<file path="src/rtl/dmem_pkg.sv">
// Shared types and constants for the data-memory arbiter slice.
package dmem_pkg;

    localparam int unsigned DATA_W = 32;
    localparam int unsigned ADDR_W = 32;
    localparam int unsigned MEM_AW = 10;

    // Requester identifiers; also the bit index of each port in grant vectors
    localparam logic PORT_CPU = 1'b0;
    localparam logic PORT_DMA = 1'b1;

    typedef enum logic [1:0] {
        IDLE   = 2'd0,
        ACCESS = 2'd1,
        RESP   = 2'd2
    } state_e;

    // One requester's access fields as sampled on its grant cycle
    typedef struct packed {
        logic              we;
        logic [ADDR_W-1:0] addr;
        logic [DATA_W-1:0] wdata;
    } mem_req_t;

endpackage

</file>
<file path="src/rtl/dmem_arbiter_rr_arb2.sv">
// Two-way round-robin picker: a lone requester always wins; on a tie the
// port that was not served last wins. Purely combinational.
module rr_arb2
    import dmem_pkg::*;
(
    input  logic [1:0] req_i,
    input  logic       last_i,
    output logic [1:0] gnt_c_o
);

    // One-hot grant from the request vector and the last-served port
    always_comb begin
        gnt_c_o = 2'b00;
        case (req_i)
            2'b01: gnt_c_o[PORT_CPU] = 1'b1;
            2'b10: gnt_c_o[PORT_DMA] = 1'b1;
            2'b11: begin
                if (last_i == PORT_DMA) begin
                    gnt_c_o[PORT_CPU] = 1'b1;
                end else begin
                    gnt_c_o[PORT_DMA] = 1'b1;
                end
            end
            default: gnt_c_o = 2'b00;
        endcase
    end

endmodule

</file>
<file path="src/rtl/dmem_arbiter.sv">
// Two-port round-robin arbiter/sequencer in front of a single-port data
// memory. One access per three cycles: grant (IDLE), strobe (ACCESS),
// completion pulse with registered read data (RESP).
// Optional address bounds check enabled by defining DMEM_BOUNDS_CHK_EN.
module dmem_arbiter
    import dmem_pkg::*;
#(
    parameter int unsigned FIRST_PRIO = 0
) (
    input  logic              clk,
    input  logic              rst_n,

    input  logic              req0,
    input  logic              we0,
    input  logic [ADDR_W-1:0] addr0,
    input  logic [DATA_W-1:0] wdata0,
    output logic              gnt0,
    output logic              rvalid0,
    output logic [DATA_W-1:0] rdata0,

    input  logic              req1,
    input  logic              we1,
    input  logic [ADDR_W-1:0] addr1,
    input  logic [DATA_W-1:0] wdata1,
    output logic              gnt1,
    output logic              rvalid1,
    output logic [DATA_W-1:0] rdata1,

    output logic [ADDR_W-1:0] m_addr,
    output logic [DATA_W-1:0] m_wrData,
    output logic              m_wrMem,
    output logic              m_rdMem,
    input  logic [DATA_W-1:0] m_rdData,

    output logic              err
);

    state_e            state_q, state_d;
    logic              last_q, last_d;
    logic              owner_q, owner_d;
    logic              we_q, we_d;
    logic              oob_q, oob_d;
    logic [ADDR_W-1:0] m_addr_q, m_addr_d;
    logic [DATA_W-1:0] m_wrdata_q, m_wrdata_d;
    logic              m_wr_q, m_wr_d;
    logic              m_rd_q, m_rd_d;
    logic [1:0]        rvalid_q, rvalid_d;
    logic              err_q, err_d;
    logic [DATA_W-1:0] rdata0_q, rdata0_d;
    logic [DATA_W-1:0] rdata1_q, rdata1_d;

    logic [1:0]        arb_gnt_c;
    logic [1:0]        gnt_c;
    mem_req_t          port0_req_c;
    mem_req_t          port1_req_c;
    mem_req_t          sel_req_c;
    logic              sel_oob_c;

    rr_arb2 u_arb (
        .req_i   ({req1, req0}),
        .last_i  (last_q),
        .gnt_c_o (arb_gnt_c)
    );

    assign port0_req_c = '{we: we0, addr: addr0, wdata: wdata0};
    assign port1_req_c = '{we: we1, addr: addr1, wdata: wdata1};
    assign sel_req_c   = arb_gnt_c[PORT_DMA] ? port1_req_c : port0_req_c;

`ifdef DMEM_BOUNDS_CHK_EN
    // Any address bit above the memory index marks the access out of range
    assign sel_oob_c = |sel_req_c.addr[ADDR_W-1:MEM_AW];
`else
    // High address bits are ignored; the memory wraps
    assign sel_oob_c = 1'b0;
`endif

    // Next-state, latching and response decode
    always_comb begin
        state_d    = state_q;
        last_d     = last_q;
        owner_d    = owner_q;
        we_d       = we_q;
        oob_d      = oob_q;
        m_addr_d   = m_addr_q;
        m_wrdata_d = m_wrdata_q;
        m_wr_d     = 1'b0;
        m_rd_d     = 1'b0;
        rvalid_d   = 2'b00;
        err_d      = 1'b0;
        rdata0_d   = rdata0_q;
        rdata1_d   = rdata1_q;
        gnt_c      = 2'b00;

        case (state_q)
            IDLE: begin
                if (|arb_gnt_c) begin
                    gnt_c      = arb_gnt_c;
                    owner_d    = arb_gnt_c[PORT_DMA];
                    last_d     = arb_gnt_c[PORT_DMA];
                    we_d       = sel_req_c.we;
                    oob_d      = sel_oob_c;
                    m_addr_d   = sel_req_c.addr;
                    m_wrdata_d = sel_req_c.we ? sel_req_c.wdata : '0;
                    m_wr_d     = sel_req_c.we & ~sel_oob_c;
                    m_rd_d     = ~sel_req_c.we & ~sel_oob_c;
                    state_d    = ACCESS;
                end
            end

            ACCESS: begin
                // Reads capture memory data (zero when out of range); writes keep rdata
                if (!we_q) begin
                    if (owner_q == PORT_DMA) begin
                        rdata1_d = oob_q ? '0 : m_rdData;
                    end else begin
                        rdata0_d = oob_q ? '0 : m_rdData;
                    end
                end
                if (owner_q == PORT_DMA) begin
                    rvalid_d[PORT_DMA] = 1'b1;
                end else begin
                    rvalid_d[PORT_CPU] = 1'b1;
                end
                err_d   = oob_q;
                state_d = RESP;
            end

            RESP: begin
                state_d = IDLE;
            end

            default: begin
                state_d = IDLE;
            end
        endcase
    end

    // State and output registers; async reset drops strobes immediately
    always_ff @(posedge clk or negedge rst_n) begin
        if (!rst_n) begin
            state_q    <= IDLE;
            last_q     <= (FIRST_PRIO == 0) ? PORT_DMA : PORT_CPU;
            owner_q    <= PORT_CPU;
            we_q       <= 1'b0;
            oob_q      <= 1'b0;
            m_addr_q   <= '0;
            m_wrdata_q <= '0;
            m_wr_q     <= 1'b0;
            m_rd_q     <= 1'b0;
            rvalid_q   <= 2'b00;
            err_q      <= 1'b0;
            rdata0_q   <= '0;
            rdata1_q   <= '0;
        end else begin
            state_q    <= state_d;
            last_q     <= last_d;
            owner_q    <= owner_d;
            we_q       <= we_d;
            oob_q      <= oob_d;
            m_addr_q   <= m_addr_d;
            m_wrdata_q <= m_wrdata_d;
            m_wr_q     <= m_wr_d;
            m_rd_q     <= m_rd_d;
            rvalid_q   <= rvalid_d;
            err_q      <= err_d;
            rdata0_q   <= rdata0_d;
            rdata1_q   <= rdata1_d;
        end
    end

    // Grants are issued in the same cycle the request is seen
    assign gnt0     = gnt_c[PORT_CPU];
    assign gnt1     = gnt_c[PORT_DMA];
    assign rvalid0  = rvalid_q[PORT_CPU];
    assign rvalid1  = rvalid_q[PORT_DMA];
    assign rdata0   = rdata0_q;
    assign rdata1   = rdata1_q;
    assign m_addr   = m_addr_q;
    assign m_wrData = m_wrdata_q;
    assign m_wrMem  = m_wr_q;
    assign m_rdMem  = m_rd_q;
    assign err      = err_q;

endmodule

</file>
<file path="config.mk">
export PLATFORM = ihp-sg13g2
export DESIGN_NAME = dmem_arbiter
export DESIGN_NICKNAME = d
export VERILOG_FILES = /design/src/rtl/dmem_pkg.sv /design/src/rtl/dmem_arbiter_rr_arb2.sv /design/src/rtl/dmem_arbiter.sv
export SDC_FILE = /design/constraint.sdc
export NUM_CORES = 1
export LEC_CHECK = 0
export BUFFER_PORTS_ARGS = -buffer_cell sg13g2_buf_4
export CORE_AREA = 20 20 223 226
export DETAILED_ROUTE_END_ITERATION = 12
export DIE_AREA = 0 0 243 246
export GPL_TIMING_DRIVEN = 0
export SKIP_LAST_GASP = 1
export SLEW_MARGIN = 5
export SYNTH_ARGS = -nofsm -noshare
export SYNTH_HDL_FRONTEND = slang
export SYNTH_HIERARCHICAL = 1
export SYNTH_SLANG_ARGS = --single-unit
</file>
<file path="constraint.sdc">
create_clock -name clk -period 1.5 [get_ports clk]
set_clock_uncertainty 0.05 [all_clocks]
set_input_delay 0 -clock clk [delete_from_list [all_inputs] [get_ports clk]]
set_output_delay 0 -clock clk [all_outputs]
set_load 0.05 [all_outputs]
</file>
<file path="ihp-sg13g2_excerpts/config.mk">
# Some lines of ihp-sg13g2/config.mk
# The design's config.mk overrides what is set with ?=.
export DONT_USE_CELLS += \
sg13g2_lgcp_1 \
sg13g2_sighold \
sg13g2_slgcp_1 \
sg13g2_dfrbp_2
export IO_PLACER_V ?= Metal2
export IO_PLACER_H ?= Metal3
export MIN_ROUTING_LAYER    ?= Metal2
export MAX_ROUTING_LAYER    ?= Metal5
</file>
<file path="ihp-sg13g2_excerpts/tech.lef">
# Some lines of ihp-sg13g2/lef/sg13g2_tech.lef
LAYER Metal2
  TYPE ROUTING ;
  DIRECTION VERTICAL ;
  PITCH 0.48 ;
  WIDTH 0.20 ;
END Metal2
LAYER Metal3
  TYPE ROUTING ;
  DIRECTION HORIZONTAL ;
  PITCH 0.42 ;
  WIDTH 0.20 ;
END Metal3
LAYER Metal4
  TYPE ROUTING ;
  DIRECTION VERTICAL ;
  PITCH 0.48 ;
  WIDTH 0.20 ;
END Metal4
LAYER Metal5
  TYPE ROUTING ;
  DIRECTION HORIZONTAL ;
  PITCH 0.42 ;
  WIDTH 0.20 ;
END Metal5
# Some lines of ihp-sg13g2/lef/sg13g2_stdcell.lef
SITE CoreSite
  CLASS CORE ;
  SIZE 0.48 BY 3.78 ;
END CoreSite
</file>
<file path="ihp-sg13g2_excerpts/setRC.tcl">
# Some lines of ihp-sg13g2/setRC.tcl
# Resistance in kohm and capacitance in pF, per um of wire. Final timing uses extracted values instead.
set_layer_rc -layer Metal2 -resistance 2.53519E-03 -capacitance 1.69121E-04
set_layer_rc -layer Metal3 -resistance 1.54329E-03 -capacitance 1.82832E-04
set_layer_rc -layer Metal4 -resistance 6.31424E-04 -capacitance 1.66454E-04
set_layer_rc -layer Metal5 -resistance 6.84051E-04 -capacitance 8.57431E-05
set_wire_rc -signal -resistance 2.07259E-03 -capacitance 1.73072E-04
set_wire_rc -clock -resistance 2.48603E-03 -capacitance 1.44812E-04
</file>
<file path="ihp-sg13g2_excerpts/cells.lib">
/* Parts of the Liberty data used for synthesis and timing (excerpt, values as in the source).
   Cells: for some kinds of gate, the type with the most instances after synthesis of the first run.
   It also covers part of the worst setup path after layout of the first run. Some of that path's
   arcs have their delay table, with only the index points near the path's slews and loads. Further
   tables are examples, with their first few index points only. Everything else is left out. */
/* ihp-sg13g2/lib/sg13g2_stdcell_typ_1p20V_25C.lib */
library (sg13g2_stdcell_typ_1p20V_25C) {
  delay_model : table_lookup;
  capacitive_load_unit (1,pf);
  leakage_power_unit : "1pW";
  time_unit : "1ns";
  voltage_unit : "1V";
  nom_temperature : 25;
  nom_voltage : 1.2;
  operating_conditions (sg13g2_stdcell_typ_1p20V_25C) {
    process : 1;
    temperature : 25;
    voltage : 1.2;
  }
  lu_table_template (TIMING_DELAY_7x7ds1) {
    variable_1 : input_net_transition;
    variable_2 : total_output_net_capacitance;
  }
  power_lut_template (passive_POWER_7x1ds1) {
    variable_1 : input_transition_time;
  }
  cell (sg13g2_a21oi_1) {
    area : 9.072;
    cell_leakage_power : 114.477;
    pin (Y) {
      direction : "output";
      function : "!((A1*A2)+B1)";
      timing () {
        related_pin : "A1";
        timing_sense : negative_unate;
        timing_type : combinational;
        cell_rise (TIMING_DELAY_7x7ds1) {
          index_1 ("0.0186, 0.0966");
          index_2 ("0.001, 0.0234");
          values ( \
            "0.0469102, 0.178703", \
            "0.0726478, 0.211162" \
          );
        }
      }
    }
    pin (A1) {
      direction : "input";
      capacitance : 0.00301392;
    }
    pin (A2) {
      direction : "input";
      capacitance : 0.00304949;
    }
    pin (B1) {
      direction : "input";
      capacitance : 0.00287829;
    }
  }
  cell (sg13g2_buf_2) {
    area : 9.072;
    pin (X) {
      direction : "output";
      function : "A";
      timing () {
        related_pin : "A";
        timing_sense : positive_unate;
        timing_type : combinational;
        cell_rise (TIMING_DELAY_7x7ds1) {
          index_1 ("0.0186, 0.0966");
          index_2 ("0.001, 0.0468");
          values ( \
            "0.0560683, 0.126202", \
            "0.0935084, 0.164723" \
          );
        }
      }
    }
    pin (A) {
      direction : "input";
      capacitance : 0.00261926;
    }
  }
  cell (sg13g2_buf_8) {
    area : 23.5872;
    pin (X) {
      direction : "output";
      function : "A";
      timing () {
        related_pin : "A";
        timing_sense : positive_unate;
        timing_type : combinational;
        cell_rise (TIMING_DELAY_7x7ds1) {
          index_1 ("0.0186, 0.0966");
          index_2 ("0.001, 0.1872");
          values ( \
            "0.0558704, 0.128711", \
            "0.0936785, 0.167695" \
          );
        }
      }
    }
    pin (A) {
      direction : "input";
      capacitance : 0.00856578;
    }
  }
  cell (sg13g2_dfrbpq_1) {
    area : 48.9888;
    cell_leakage_power : 510.516;
    pin (Q) {
      direction : "output";
      function : "IQ";
      timing () {
        related_pin : "CLK";
        timing_sense : non_unate;
        timing_type : rising_edge;
        cell_rise (TIMING_DELAY_7x7ds1) {
          index_1 ("0.0186, 0.0966, 0.174");
          index_2 ("0.001, 0.0234, 0.039");
          values ( \
            "0.156312, 0.221556, 0.264872", \
            "0.193883, 0.259702, 0.303134", \
            "0.219552, 0.28525, 0.328671" \
          );
        }
      }
    }
    pin (CLK) {
      direction : "input";
      capacitance : 0.00276968;
      internal_power () {
        rise_power (passive_POWER_7x1ds1) {
          index_1 ("0.0186, 0.0966, 0.174");
          values ( \
            "0.0110468, 0.0106605, 0.0106869" \
          );
        }
      }
    }
    pin (D) {
      direction : "input";
      capacitance : 0.00141962;
    }
    pin (RESET_B) {
      direction : "input";
      capacitance : 0.00508666;
    }
    ff (IQ,IQN) {
      clear : "RESET_B'";
      clocked_on : "CLK";
      next_state : "D";
    }
  }
  cell (sg13g2_inv_1) {
    area : 5.4432;
    pin (Y) {
      direction : "output";
      function : "!(A)";
      timing () {
        related_pin : "A";
        timing_sense : negative_unate;
        timing_type : combinational;
        cell_fall (TIMING_DELAY_7x7ds1) {
          index_1 ("0.0186, 0.0966");
          index_2 ("0.001, 0.0234");
          values ( \
            "0.0198838, 0.0721482", \
            "0.0396842, 0.11785" \
          );
        }
      }
    }
    pin (A) {
      direction : "input";
      capacitance : 0.00286745;
    }
  }
  cell (sg13g2_inv_2) {
    area : 7.2576;
    pin (Y) {
      direction : "output";
      function : "!(A)";
      timing () {
        related_pin : "A";
        timing_sense : negative_unate;
        timing_type : combinational;
        cell_rise (TIMING_DELAY_7x7ds1) {
          index_1 ("0.0186, 0.0966, 0.174");
          index_2 ("0.001, 0.0468, 0.078");
          values ( \
            "0.0178818, 0.0843021, 0.127549", \
            "0.0336635, 0.126716, 0.171697", \
            "0.0413265, 0.160105, 0.210484" \
          );
        }
      }
    }
    pin (A) {
      direction : "input";
      capacitance : 0.00567488;
    }
  }
  cell (sg13g2_mux2_1) {
    area : 18.144;
    cell_leakage_power : 246.339;
    pin (X) {
      direction : "output";
      function : "(!S*A0)+(S*A1)";
    }
    pin (A0) {
      direction : "input";
      capacitance : 0.00278055;
    }
    pin (A1) {
      direction : "input";
      capacitance : 0.00288461;
    }
    pin (S) {
      direction : "input";
      capacitance : 0.00505031;
    }
  }
  cell (sg13g2_nand2_1) {
    area : 7.2576;
    pin (Y) {
      direction : "output";
      function : "!(A*B)";
      timing () {
        related_pin : "A";
        timing_sense : negative_unate;
        timing_type : combinational;
        cell_fall (TIMING_DELAY_7x7ds1) {
          index_1 ("0.0186, 0.0966");
          index_2 ("0.001, 0.0234, 0.039");
          values ( \
            "0.0301493, 0.124142, 0.187883", \
            "0.0529312, 0.165599, 0.230177" \
          );
        }
      }
    }
    pin (A) {
      direction : "input";
      capacitance : 0.00288593;
    }
    pin (B) {
      direction : "input";
      capacitance : 0.00297812;
    }
  }
  cell (sg13g2_o21ai_1) {
    area : 9.072;
    cell_leakage_power : 126.64;
    pin (Y) {
      direction : "output";
      function : "!((A1+A2)*B1)";
    }
    pin (A1) {
      direction : "input";
      capacitance : 0.00337155;
    }
    pin (A2) {
      direction : "input";
      capacitance : 0.0033406;
    }
    pin (B1) {
      direction : "input";
      capacitance : 0.00320963;
    }
  }
}
</file>
Use of the excerpt's cells after synthesis of the first run
instances and area
  library cell                   number  area (um2)
  dfrbpq_1                       137     6711.5
  mux2_1                         125     2268.0
  o21ai_1                        66      598.8
  a21oi_1                        34      308.4
  buf_8                          10      235.9
  inv_1                          7       38.1
  buf_2                          4       36.3
  nand2_1                        2       14.5
  types not in the excerpt (14)  73      707.6
  all cells                      458     10919.1

Worst setup path after layout of the first run, arc by arc
Loads are pin plus wire capacitance. Wire resistance can move a delay away from a plain table lookup.

launch
  kind = flip-flop to output port
  launch clock arrival = 0.3593 ns

arcs
  library cell  arc       edge in and out  wire delay to the input (ns)  input transition (ns)  fanout  output load (pF)  cell delay (ns)
  dfrbpq_1      CLK to Q  rise to rise     0.0000                        0.0233                 2       0.0077            0.1780
  inv_1         A to Y    rise to fall     0.0001                        0.0413                 2       0.0060            0.0390
  a21oi_1       A1 to Y   fall to rise     0.0000                        0.0281                 2       0.0094            0.0998
  buf_4         A to X    rise to rise     0.0001                        0.1004                 2       0.0148            0.1254
  buf_4         A to X    rise to rise     0.0001                        0.0348                 8       0.0506            0.1196
  buf_2         A to X    rise to rise     0.0010                        0.0653                 3       0.0287            0.1210
  buf_8         A to X    rise to rise     0.0005                        0.0687                 8       0.0682            0.1055
  nand2_1       A to Y    rise to fall     0.0028                        0.0475                 2       0.0127            0.0914
  inv_2         A to Y    fall to rise     0.0001                        0.0904                 2       0.0144            0.0590
  buf_8         A to X    rise to rise     0.0002                        0.0475                 1       0.0565            0.0906

end of the path
  arrival = 1.3955 ns
  required time = 1.4500 ns
  setup slack = 0.0545 ns

==> results of run 1 <==
==> metrics by stage <==
| step | cell area, um^2 | hold WS [ps] | setup TNS [ps] |
|---|---|---|---|
| finish | 20000 | 34.2 | 0 |
| global route | 20000 | 42.0 | -115 |
| CTS | 19900 | 17.8 | -22.6 |
| detailed placement | 15600 | 149 | -4130 |
| global placement | 15300 | 148 | 0 |
| floorplan | 10900 | 47.0 | 0 |
==> worst max-delay path, stage by stage (launching register included) <==
cell and delay, ps:
dfrbpq_1 180, inv_1 40, a21oi_1 100, buf_4 130, buf_4 120, buf_2 120
buf_8 110, nand2_1 90, inv_2 60, buf_8 90
==> cell type report <==
| type | instances | area share [%] |
|---|---|---|
| Tie cell | 1 | 0.0362 |
| Clock buffer | 49 | 7.51 |
| Timing Repair Buffer | 522 | 37.8 |
| Inverter | 7 | 0.199 |
| Clock inverter | 9 | 0.244 |
| Buffer | 33 | 2.17 |
| Sequential cell | 137 | 33.5 |
| Multi-Input combinational cell | 279 | 18.6 |
==> registers in the layout (all words and copies together), names as in the netlist <==
signal / count
last_q: 1
m_addr: 32
m_rdMem: 1
m_wrData: 32
m_wrMem: 1
owner_q: 1
rdata0: 32
rdata1: 32
rvalid_q: 2
state_q: 2
we_q: 1
==> synthesized netlist by cell type <==
master,number
a21o_1,1
a21oi_1,34
and2_1,2
buf_1,17
buf_2,4
buf_4,3
buf_8,10
dfrbpq_1,137
inv_1,7
mux2_1,125
mux2_2,4
nand2_1,2
nand2b_1,1
nand2b_2,1
nand3b_1,1
nor2_1,6
nor2b_1,32
nor3_1,1
nor3_2,2
o21ai_1,66
or2_2,1
tielo,1
==> routing by layer <==
metal / routed length [um] / vias to the layer above / track usage (%)
Metal1: - / 2873 / -
Metal2: 18800 / 2707 / 19.0
Metal3: 17400 / 106 / 13.5
Metal4: 821 / 0 / 0.222
Metal5: 0 / - / 0
==> power by group through the flow <==
stage / clock network [mW] / logic, mW / registers (mW)
after floorplan: 0 / 2.15 / 10.3
after global placement: 0 / 7.56 / 7.87
after detailed placement: 0 / 7.73 / 7.88
after CTS: 4.60 / 8.06 / 7.87
after global routing: 4.79 / 8.51 / 8.00
final: 4.53 / 8.12 / 7.86
==> path summary, 6_finish.rpt <==
check                           depth (start not counted)                 endpoint
worst max-delay path                                    9                     gnt1
worst min-delay path                                    5      owner_q$_DFFE_PN0P_
worst max register to register                          8   m_addr[11]$_DFFE_PN0P_
worst min register to register                          1    rvalid_q[0]$_DFF_PN0_
max in group asynchronous                               6   rdata1[22]$_DFFE_PN0P_
min in group asynchronous                               3  m_wrData[9]$_DFFE_PN0P_
==> cells by family after synthesis <==
logic type	after synthesis
other cells	1
simple gates	49
mux	129
flops	137
compound gates	101
buf+inv	41
==> placed cells by master, fill, tap and decap left out <==
| cell type | netlist | routed |
|---|---|---|
| buf_4 | 3 | 304 |
| buf_16 | 0 | 16 |
| or2_2 | 1 | 1 |
| inv_2 | 0 | 1 |
| dfrbpq_1 | 137 | 137 |
| nand2b_2 | 1 | 1 |
| nor2_1 | 6 | 6 |
| tielo | 1 | 1 |
| buf_1 | 17 | 57 |
| a21oi_1 | 34 | 34 |
| a21o_1 | 1 | 1 |
| buf_8 | 10 | 48 |
| nor3_1 | 1 | 1 |
| nor2b_1 | 32 | 32 |
| mux2_1 | 125 | 125 |
| buf_2 | 4 | 14 |
| dlygate4sd3_1 | 0 | 165 |
| nand2b_1 | 1 | 1 |
| mux2_2 | 4 | 4 |
| and2_1 | 2 | 2 |
| o21ai_1 | 66 | 66 |
| nor3_2 | 2 | 2 |
| nand3b_1 | 1 | 1 |
| nand2_1 | 2 | 2 |
| inv_1 | 7 | 15 |
==> repair_timing <==
item | 4_1_cts | 5_1_grt
hold buffers | 165 | 0
resized for setup | 10 | 11
hold endpoints to repair | 133 | 0
setup endpoints to repair | 57 | 99
pin swaps | 0 | 1
setup buffers | 1 | 4
==> metrics.txt, run 1 <==
core area=40600 um^2; H-tree Lvls=5; worst vdd ir=20.3 mV; count of final setup violators=0; RD Place Congestion=0.628; IO Count=301; Tcrit/Tclk final=96.4%; final slew viol count=0; Critical Path Source=last_q$_DFFE_PN1P_; Reg area=6710 um^2; Sw Share=31.6%; post-detail-place hpwl=26200 um; failing checks=max-fanout violations; DRT antenna net count=0; sequential fraction of the synthesis area=61.5%; Leakage Power=1530 nW; combinational share of power=39.6%; Final Critical Period=1450 ps; Hold Path Class=primary input to flip-flop; syn avg cell area=23.8 um^2; die height=246 um; CP max FO=8; nets=1196; DR vias=5686; post-synthesis xor/xnor area fraction=0%; syn_nets=624; Tapcell Cnt=0; Ys Warns=4; Cells after DPL=810; area of the multi-input gates=3720 um^2; antenna violations before repair=0; row count=53; number of buffers created by CTS=49; multiplexer share of the synthesized area=21.5%; Clock transition at path regs=20 ps; Clk pwr share=22.1%; vias in the first global route=6406; clock root cell=buf_8; Worst Max-Slew Pin Slew=276 ps; Filler cells=2131; top post-synthesis cells by area=dfrbpq_1 (61%), mux2_1 (21%), o21ai_1 (5.5%), a21oi_1 (2.8%), nor2b_1 (2.7%); clock sinks=137; Die X-Extent=243 um; CTS tree=built; Int Pwr=14.0 mW; pwr dens=1020 nW/um^2; average wire per standard cell=35.7 um; Worst EP arrival=1400 ps; final WL=37000 um; initial core utilization=26.9%; Die Footprint=59800 um^2; CP endpoint kind=output port; Area Growth Syn to Fin=83.5%; total track usage=8.06%; Critical Path RT=1450 ps; # DRC=0; f_max=692 MHz; diode count=0; Slew headroom=89.0%; max-cap violations=0; Pwr Total=20.5 mW; pre-CTS WS=-152 ps; Synth area leader=dfrbpq_1; Layout Utilization=49.4%; Pre-antenna DRT Iters=4; port bufs=299; register share of total power=38.3%; Synth top area share=61.5%; max-fanout violation count=1; final hold violations=0; flops & latches, synth=137; Clock Path Buffers=3; RR Startpoint=last_q$_DFFE_PN1P_; status=finished, violations left; largest family of logic cells by synthesized area=multiplexers; Worst Setup Slack, final=54.5 ps; post-synthesis simple-gate area fraction=4.17%; critical path launch point type=flip-flop; largest net degree at the start of global routing=17; share of cells above drive strength 1=37.7%; CP Class=flip-flop to output port; Vias/cell=5.48; non-filler instance count after layout=1037; unrepaired setup endpoints after global routing=yes; synth unique cells=22; first-pass GRT wire length=53200 um; hold_sp=req1; Synth Instances=458; Mapped Area=10900 um^2; DR iter-0 viols=307; worst skew pair latency=360 ps; total global routing overflow=0; compound-gate portion of the synthesized area=8.42%; flop2flop setup slack=70 ps; Switch Pwr=6.48 mW
Power figures use the tool's default switching activity.
==> inputs of run 2 (changes only) <==
==> constraint.sdc (replaced) <==
create_clock -name clk -period 1.5 [get_ports clk]
set_clock_uncertainty 0.05 [all_clocks]
set_input_delay 0.3 -clock clk [delete_from_list [all_inputs] [get_ports clk]]
set_output_delay 0.3 -clock clk [all_outputs]
set_load 0.05 [all_outputs]
==> run 2 against run 1 <==
The run still ends with max-fanout violations unresolved. Critical endpoint unchanged. Critical path depth is the same. Final cell count down 15%. Fmax down 3.0%. Sequential share of layout area is 4.9 points higher. Largest power group is now sequential cells.
==> metrics.txt, run 2 (synthesis gave the netlist of run 1 again) <==
wl on Metal2=15100 um (was 18800 um); delay-heaviest family, CP=buffers and inverters (unchanged); critical path launch point type=flip-flop (unchanged); Pre-antenna DRT Iters=4 (unchanged); initial core utilization=26.9% (unchanged); Slew headroom=89.1% (was 89.0%); CP Class=flip-flop to output port (unchanged); Metal3 WL=16600 um (was 17400 um); status=finished, violations left (unchanged); commonest non-fill, non-tap cell in the layout=buf_4 (unchanged); total track usage=6.98% (was 8.06%); IO Count=301 (unchanged); cell mode on critical path=buf_16; most frequent cells in the layout=buf_4 (304), dfrbpq_1 (136), mux2_1 (125), buf_1 (67), o21ai_1 (66) (was buf_4 (304), dlygate4sd3_1 (165), dfrbpq_1 (137), mux2_1 (125), o21ai_1 (66)); CP max stage cell=dfrbpq_2 (was dfrbpq_1); diode count=0 (unchanged); pwr dens=1150 nW/um^2 (was 1020 nW/um^2); Pwr Total=20.2 mW (was 20.5 mW); Hold Path Class=primary input to flip-flop (unchanged); number of buffers created by CTS=49 (unchanged); Vias/cell=5.49 (was 5.48); Worst EP arrival=1140 ps (was 1400 ps); unrepaired setup endpoints after global routing=yes (unchanged); max-cap violations=0 (unchanged); port bufs=299 (unchanged); die height=246 um (unchanged); Area Growth Syn to Fin=60.3% (was 83.5%); share of cells above drive strength 1=44.7% (was 37.7%); failing checks=max-fanout violations (unchanged); Final Critical Period=1490 ps (was 1450 ps); row count=53 (unchanged); max-fanout violation count=1 (unchanged); Cells after DPL=810 (unchanged); Die Footprint=59800 um^2 (unchanged); Tapcell Cnt=0 (unchanged); RD Place Congestion=0.628 (unchanged); CP Buf/Inv Count=7 (unchanged); # hold bufs at CTS=0 (was 165); worst skew pair latency=360 ps (about the same); final slew viol count=0 (unchanged); clock root cell=buf_8 (unchanged); Die X-Extent=243 um (unchanged); CP max FO=4 (was 8); Leakage Power=1620 nW (was 1530 nW); f_max=671 MHz (was 692 MHz); average wire per standard cell=36.3 um (was 35.7 um); total global routing overflow=0 (unchanged); Critical Path RT=1150 ps (was 1450 ps); non-filler instance count after layout=880 (was 1037); first-pass GRT wire length=45700 um (was 53200 um); Clock transition at path regs=30 ps (was 20 ps); critical-path cell list=inv_2 > a21oi_2 > buf_8 > buf_16 > buf_16 > buf_16 > nand2_2 > inv_2 > buf_8 (was inv_1 > a21oi_1 > buf_4 > buf_4 > buf_2 > buf_8 > nand2_1 > inv_2 > buf_8); final setup TNS=0 ps (unchanged); CTS tree=built (unchanged); # DRC=0 (unchanged); clock sinks=137 (unchanged); post-detail-place hpwl=26200 um (unchanged); core area=40600 um^2 (unchanged); H-tree Lvls=5 (unchanged); Tcrit/Tclk final=99.3% (was 96.4%); DR iter-0 viols=154 (was 307); final WL=31900 um (was 37000 um); WL Metal4=208 um (was 821 um); Worst Max-Slew Pin Slew=273 ps (was 276 ps); DRT antenna net count=0 (unchanged); worst vdd ir=20.3 mV (about the same); count of final setup violators=0 (unchanged); nets=1039 (was 1196); Layout Utilization=43.1% (was 49.4%); CP endpoint kind=output port (unchanged); max incr delay on CP=180 ps (about the same); largest net degree at the start of global routing=17 (unchanged); Clock Path Buffers=3 (unchanged); antenna violations before repair=0 (unchanged); final hold violations=0 (unchanged); DR vias=4828 (was 5686); vias in the first global route=5589 (was 6406)
## run 2: cell types whose count changed in the layout (fill, tap and decap cells not counted), sizes merged
cell,previous run,this run
dlygate4sd3,165,0
buf,439,447
## run 2: path summary, 6_finish.rpt
path                                     start                 endpoint  slack [ps]  depth (start not counted)
max                         last_q$_DFFE_PN1P_                     gnt1          10                          9
min                               m_rdData[14]   rdata1[14]$_DFFE_PN0P_          80                          2
max reg2reg                 last_q$_DFFE_PN1P_  m_wrData[8]$_DFFE_PN0P_          20                         11
min reg2reg                owner_q$_DFFE_PN0P_    rvalid_q[0]$_DFF_PN0_         220                          1
max in group asynchronous                rst_n   rdata0[29]$_DFFE_PN0P_         380                          5
min in group asynchronous                rst_n  m_wrData[9]$_DFFE_PN0P_         250                          2
## run 2: final cells by class
type	instances	area [um^2]
fill	2368	23100
inverter	7	41.7
buffer	34	488
timing repair buffer	364	4970
sequential	137	6710
tie	1	7.26
clock inverter	9	49.0
clock buffer	49	1500
multi-input combinational	279	3730
## run 2: routing by layer
layer   vias to the layer above  share of wire [%]  track usage [%]
Metal5                        -                  0                0
Metal1                     2565                  -                -
Metal4                        0               0.65           0.0715
Metal3                       18                 52             13.1
Metal2                     2245                 47             14.9
## run 2: stage by stage
stage | instance area (um^2) | hold slack (ps) | setup slack [ps]
finish | 17500 | 75.1 | 9.82
global route | 17500 | 38.2 | -66.3
CTS | 17400 | 31.2 | -63.9
detailed placement | 15600 | 221 | -528
global placement | 15300 | 215 | -211
floorplan | 10900 | 206 | 164
## run 2: what timing repair did
action                     in CTS  in global routing
gates resized for setup        24                  9
pin swaps                       1                  2
setup endpoints to repair      57                 88
setup buffers                   2                 10
## run 2: report_power, final
group | switching [mW] | internal (mW)
Clock | 1.36 | 3.17
Combinational | 4.41 | 3.40
Sequential | 0.595 | 7.26
==> inputs of run 3 (changes only) <==
--- a/config.mk
+++ b/config.mk
@@ -6,10 +6,13 @@
 export NUM_CORES = 1
 export LEC_CHECK = 0
 export BUFFER_PORTS_ARGS = -buffer_cell sg13g2_buf_4
-export CORE_AREA = 20 20 223 226
+export CELL_PAD_IN_SITES_DETAIL_PLACEMENT = 1
+export CELL_PAD_IN_SITES_GLOBAL_PLACEMENT = 1
+export CORE_AREA = 20 20 174 291
 export DETAILED_ROUTE_END_ITERATION = 12
-export DIE_AREA = 0 0 243 246
+export DIE_AREA = 0 0 194 311
 export GPL_TIMING_DRIVEN = 0
+export PLACE_DENSITY_LB_ADDON = 0.1
 export SKIP_LAST_GASP = 1
 export SLEW_MARGIN = 5
 export SYNTH_ARGS = -nofsm -noshare
==> run 3 against run 2 <==
The run still ends with max-fanout violations unresolved. Sequential share of layout area hardly changed. Combinational power is 0.5% higher. Flip-flop and latch count stayed put. Critical path depth is 1 lower. Die area is 0.93% higher. Global-route usage is 0.50 points higher. Clock power hardly changed. Register-to-register slack better by 120 ps. Largest cell class unchanged. First-iteration DRC count is 2.6% higher.
==> metrics.txt, run 3 (synthesis gave the netlist of run 1 again) <==
status=finished, violations left (unchanged); failing checks=max-fanout violations (unchanged); vias in the first global route=5724 (was 5589); final slew viol count=0 (unchanged); total global routing overflow=0 (unchanged); Worst Max-Slew Pin Slew=274 ps (was 273 ps); flop2flop setup slack=140 ps (was 20 ps); Crit Reg-Reg Endpoint=m_addr[8]$_DFFE_PN0P_ (was m_wrData[8]$_DFFE_PN0P_); hold_sp=m_rdData[2] (was m_rdData[14]); antenna violations before repair=0 (unchanged); final hold violations=0 (unchanged); Tcrit/Tclk final=97.4% (was 99.3%); RR Startpoint=last_q$_DFFE_PN1P_ (unchanged); clock root cell=buf_8 (unchanged); max-cap violations=0 (unchanged); core area=40600 um^2 (about the same); CP Class=flip-flop to output port (unchanged); DR iter-0 viols=158 (was 154); max-fanout violation count=1 (unchanged); average wire per standard cell=38.5 um (was 36.3 um); die height=311 um (was 246 um); Final Critical Period=1460 ps (was 1490 ps); IO Count=301 (unchanged); count of final setup violators=0 (unchanged); CP max stage cell=dfrbpq_2 (unchanged); total track usage=7.48% (was 6.98%); most frequent cells in the layout=buf_4 (305), dfrbpq_1 (136), mux2_1 (125), buf_1 (69), o21ai_1 (66) (was buf_4 (304), dfrbpq_1 (136), mux2_1 (125), buf_1 (67), o21ai_1 (66)); f_max=685 MHz (was 671 MHz); Worst EP arrival=1110 ps (was 1140 ps); worst vdd ir=27.0 mV (was 20.3 mV); Hold Path Depth=2 (unchanged); H-tree Lvls=5 (unchanged); Die Footprint=60300 um^2 (was 59800 um^2); Layout Utilization=43.1% (about the same); unrepaired setup endpoints after global routing=yes (unchanged); final setup TNS=0 ps (unchanged); final WL=34000 um (was 31900 um); clock sinks=137 (unchanged); Tapcell Cnt=0 (unchanged); Die X-Extent=194 um (was 243 um); DR vias=4889 (was 4828); port bufs=299 (unchanged); Worst setup endpoint=gnt1 (unchanged); # hold bufs at CTS=0 (unchanged); commonest non-fill, non-tap cell in the layout=buf_4 (unchanged); max incr delay on CP=200 ps (was 180 ps); RD Place Congestion=0.591 (was 0.628); Critical Path RT=1150 ps (about the same); r2r worst-path depth=11 (unchanged); worst skew pair latency=370 ps (was 360 ps); largest net degree at the start of global routing=17 (unchanged); initial core utilization=26.9% (about the same); DRT antenna net count=0 (unchanged); # DRC=0 (unchanged); critical-path cell list=inv_4 > a21oi_2 > buf_8 > buf_16 > buf_16 > nand2_2 > inv_2 > buf_8 (was inv_2 > a21oi_2 > buf_8 > buf_16 > buf_16 > buf_16 > nand2_2 > inv_2 > buf_8); Hold Path Class=primary input to flip-flop (unchanged); Vias/cell=5.54 (was 5.49); Pwr Total=20.3 mW (was 20.2 mW); Area Growth Syn to Fin=60.4% (was 60.3%); share of cells above drive strength 1=45.0% (was 44.7%); nets=1041 (was 1039); Pre-antenna DRT Iters=4 (unchanged); post-detail-place hpwl=28200 um (was 26200 um); Critical Path Source=last_q$_DFFE_PN1P_ (unchanged); critical path launch point type=flip-flop (unchanged); pwr dens=1160 nW/um^2 (was 1150 nW/um^2); row count=70 (was 53); CP max FO=5 (was 4); number of buffers created by CTS=49 (unchanged); CTS tree=built (unchanged); Leakage Power=1550 nW (was 1620 nW); diode count=0 (unchanged); Clock transition at path regs=30 ps (about the same); Clock Path Buffers=3 (unchanged); CP endpoint kind=output port (unchanged); first-pass GRT wire length=48500 um (was 45700 um); Slew headroom=89.1% (about the same)
## run 3: changes by cell type in the layout (fill, tap and decap cells not counted), sizes merged
cell,previous run,this run
buf,447,449
## run 3: how the worst min path moves through the flow
stage	endpoint	slack, ps
after floorplan	rvalid_q[0]$_DFF_PN0_	210
after global placement	rvalid_q[0]$_DFF_PN0_	210
after detailed placement	rvalid_q[0]$_DFF_PN0_	220
after CTS	rdata0[2]$_DFFE_PN0P_	40
after global routing	rdata1[1]$_DFFE_PN0P_	30
final	rdata0[2]$_DFFE_PN0P_	70
## run 3: final cells by class
class	instances	area (um^2)
fillers	2638	23100
flip-flops and latches	137	6710
repair buffers	368	4970
multi-input cells	279	3740
clock buffers	49	1500
plain buffers	32	481
clock inverters	9	49.0
inverters	7	45.4
tie cells	1	7.26
## run 3: timing repair
item,4_1_cts,5_1_grt
gates resized for setup,28,15
endpoints found under the setup margin,62,83
pin swaps,1,4
setup buffers,8,9
## run 3: metal layers
| metal | global-route usage, % | wire [um] |
|---|---|---|
| Metal2 | 17.4 | 17000 |
| Metal3 | 12.8 | 16900 |
| Metal4 | 0 | 113 |
| Metal5 | 0 | 0 |
## run 3: stage by stage
| stage | hold slack (ps) | cell area [um^2] | setup WS (ps) | std cells |
|---|---|---|---|---|
| 3_3_place_gp | 211 | 15300 | -175 | 757 |
| 4_1_cts | 39.1 | 17400 | -64.6 | 876 |
| 2_1_floorplan | 206 | 10900 | 164 | 458 |
| 5_1_grt | 29.8 | 17500 | -74.0 | 882 |
| 3_5_place_dp | 225 | 15600 | -580 | 810 |
| 6_report | 73.9 | 17500 | 39.4 | 882 |
## run 3: report_power, final
| group | internal, mW | switching, mW |
|---|---|---|
| Clock | 3.18 | 1.37 |
| Sequential | 7.26 | 0.631 |
| Combinational | 3.42 | 4.44 |
| Total | 13.9 | 6.44 |
## run 3: worst max-delay path, delay by kind of cell (launching register included)
| kind | cells | cell delay, ps |
|---|---|---|
| AND/OR/NAND/NOR | 1 | 50 |
| flip-flops | 1 | 200 |
| buffers and inverters | 6 | 400 |
| AO/OA/AOI/OAI | 1 | 80 |
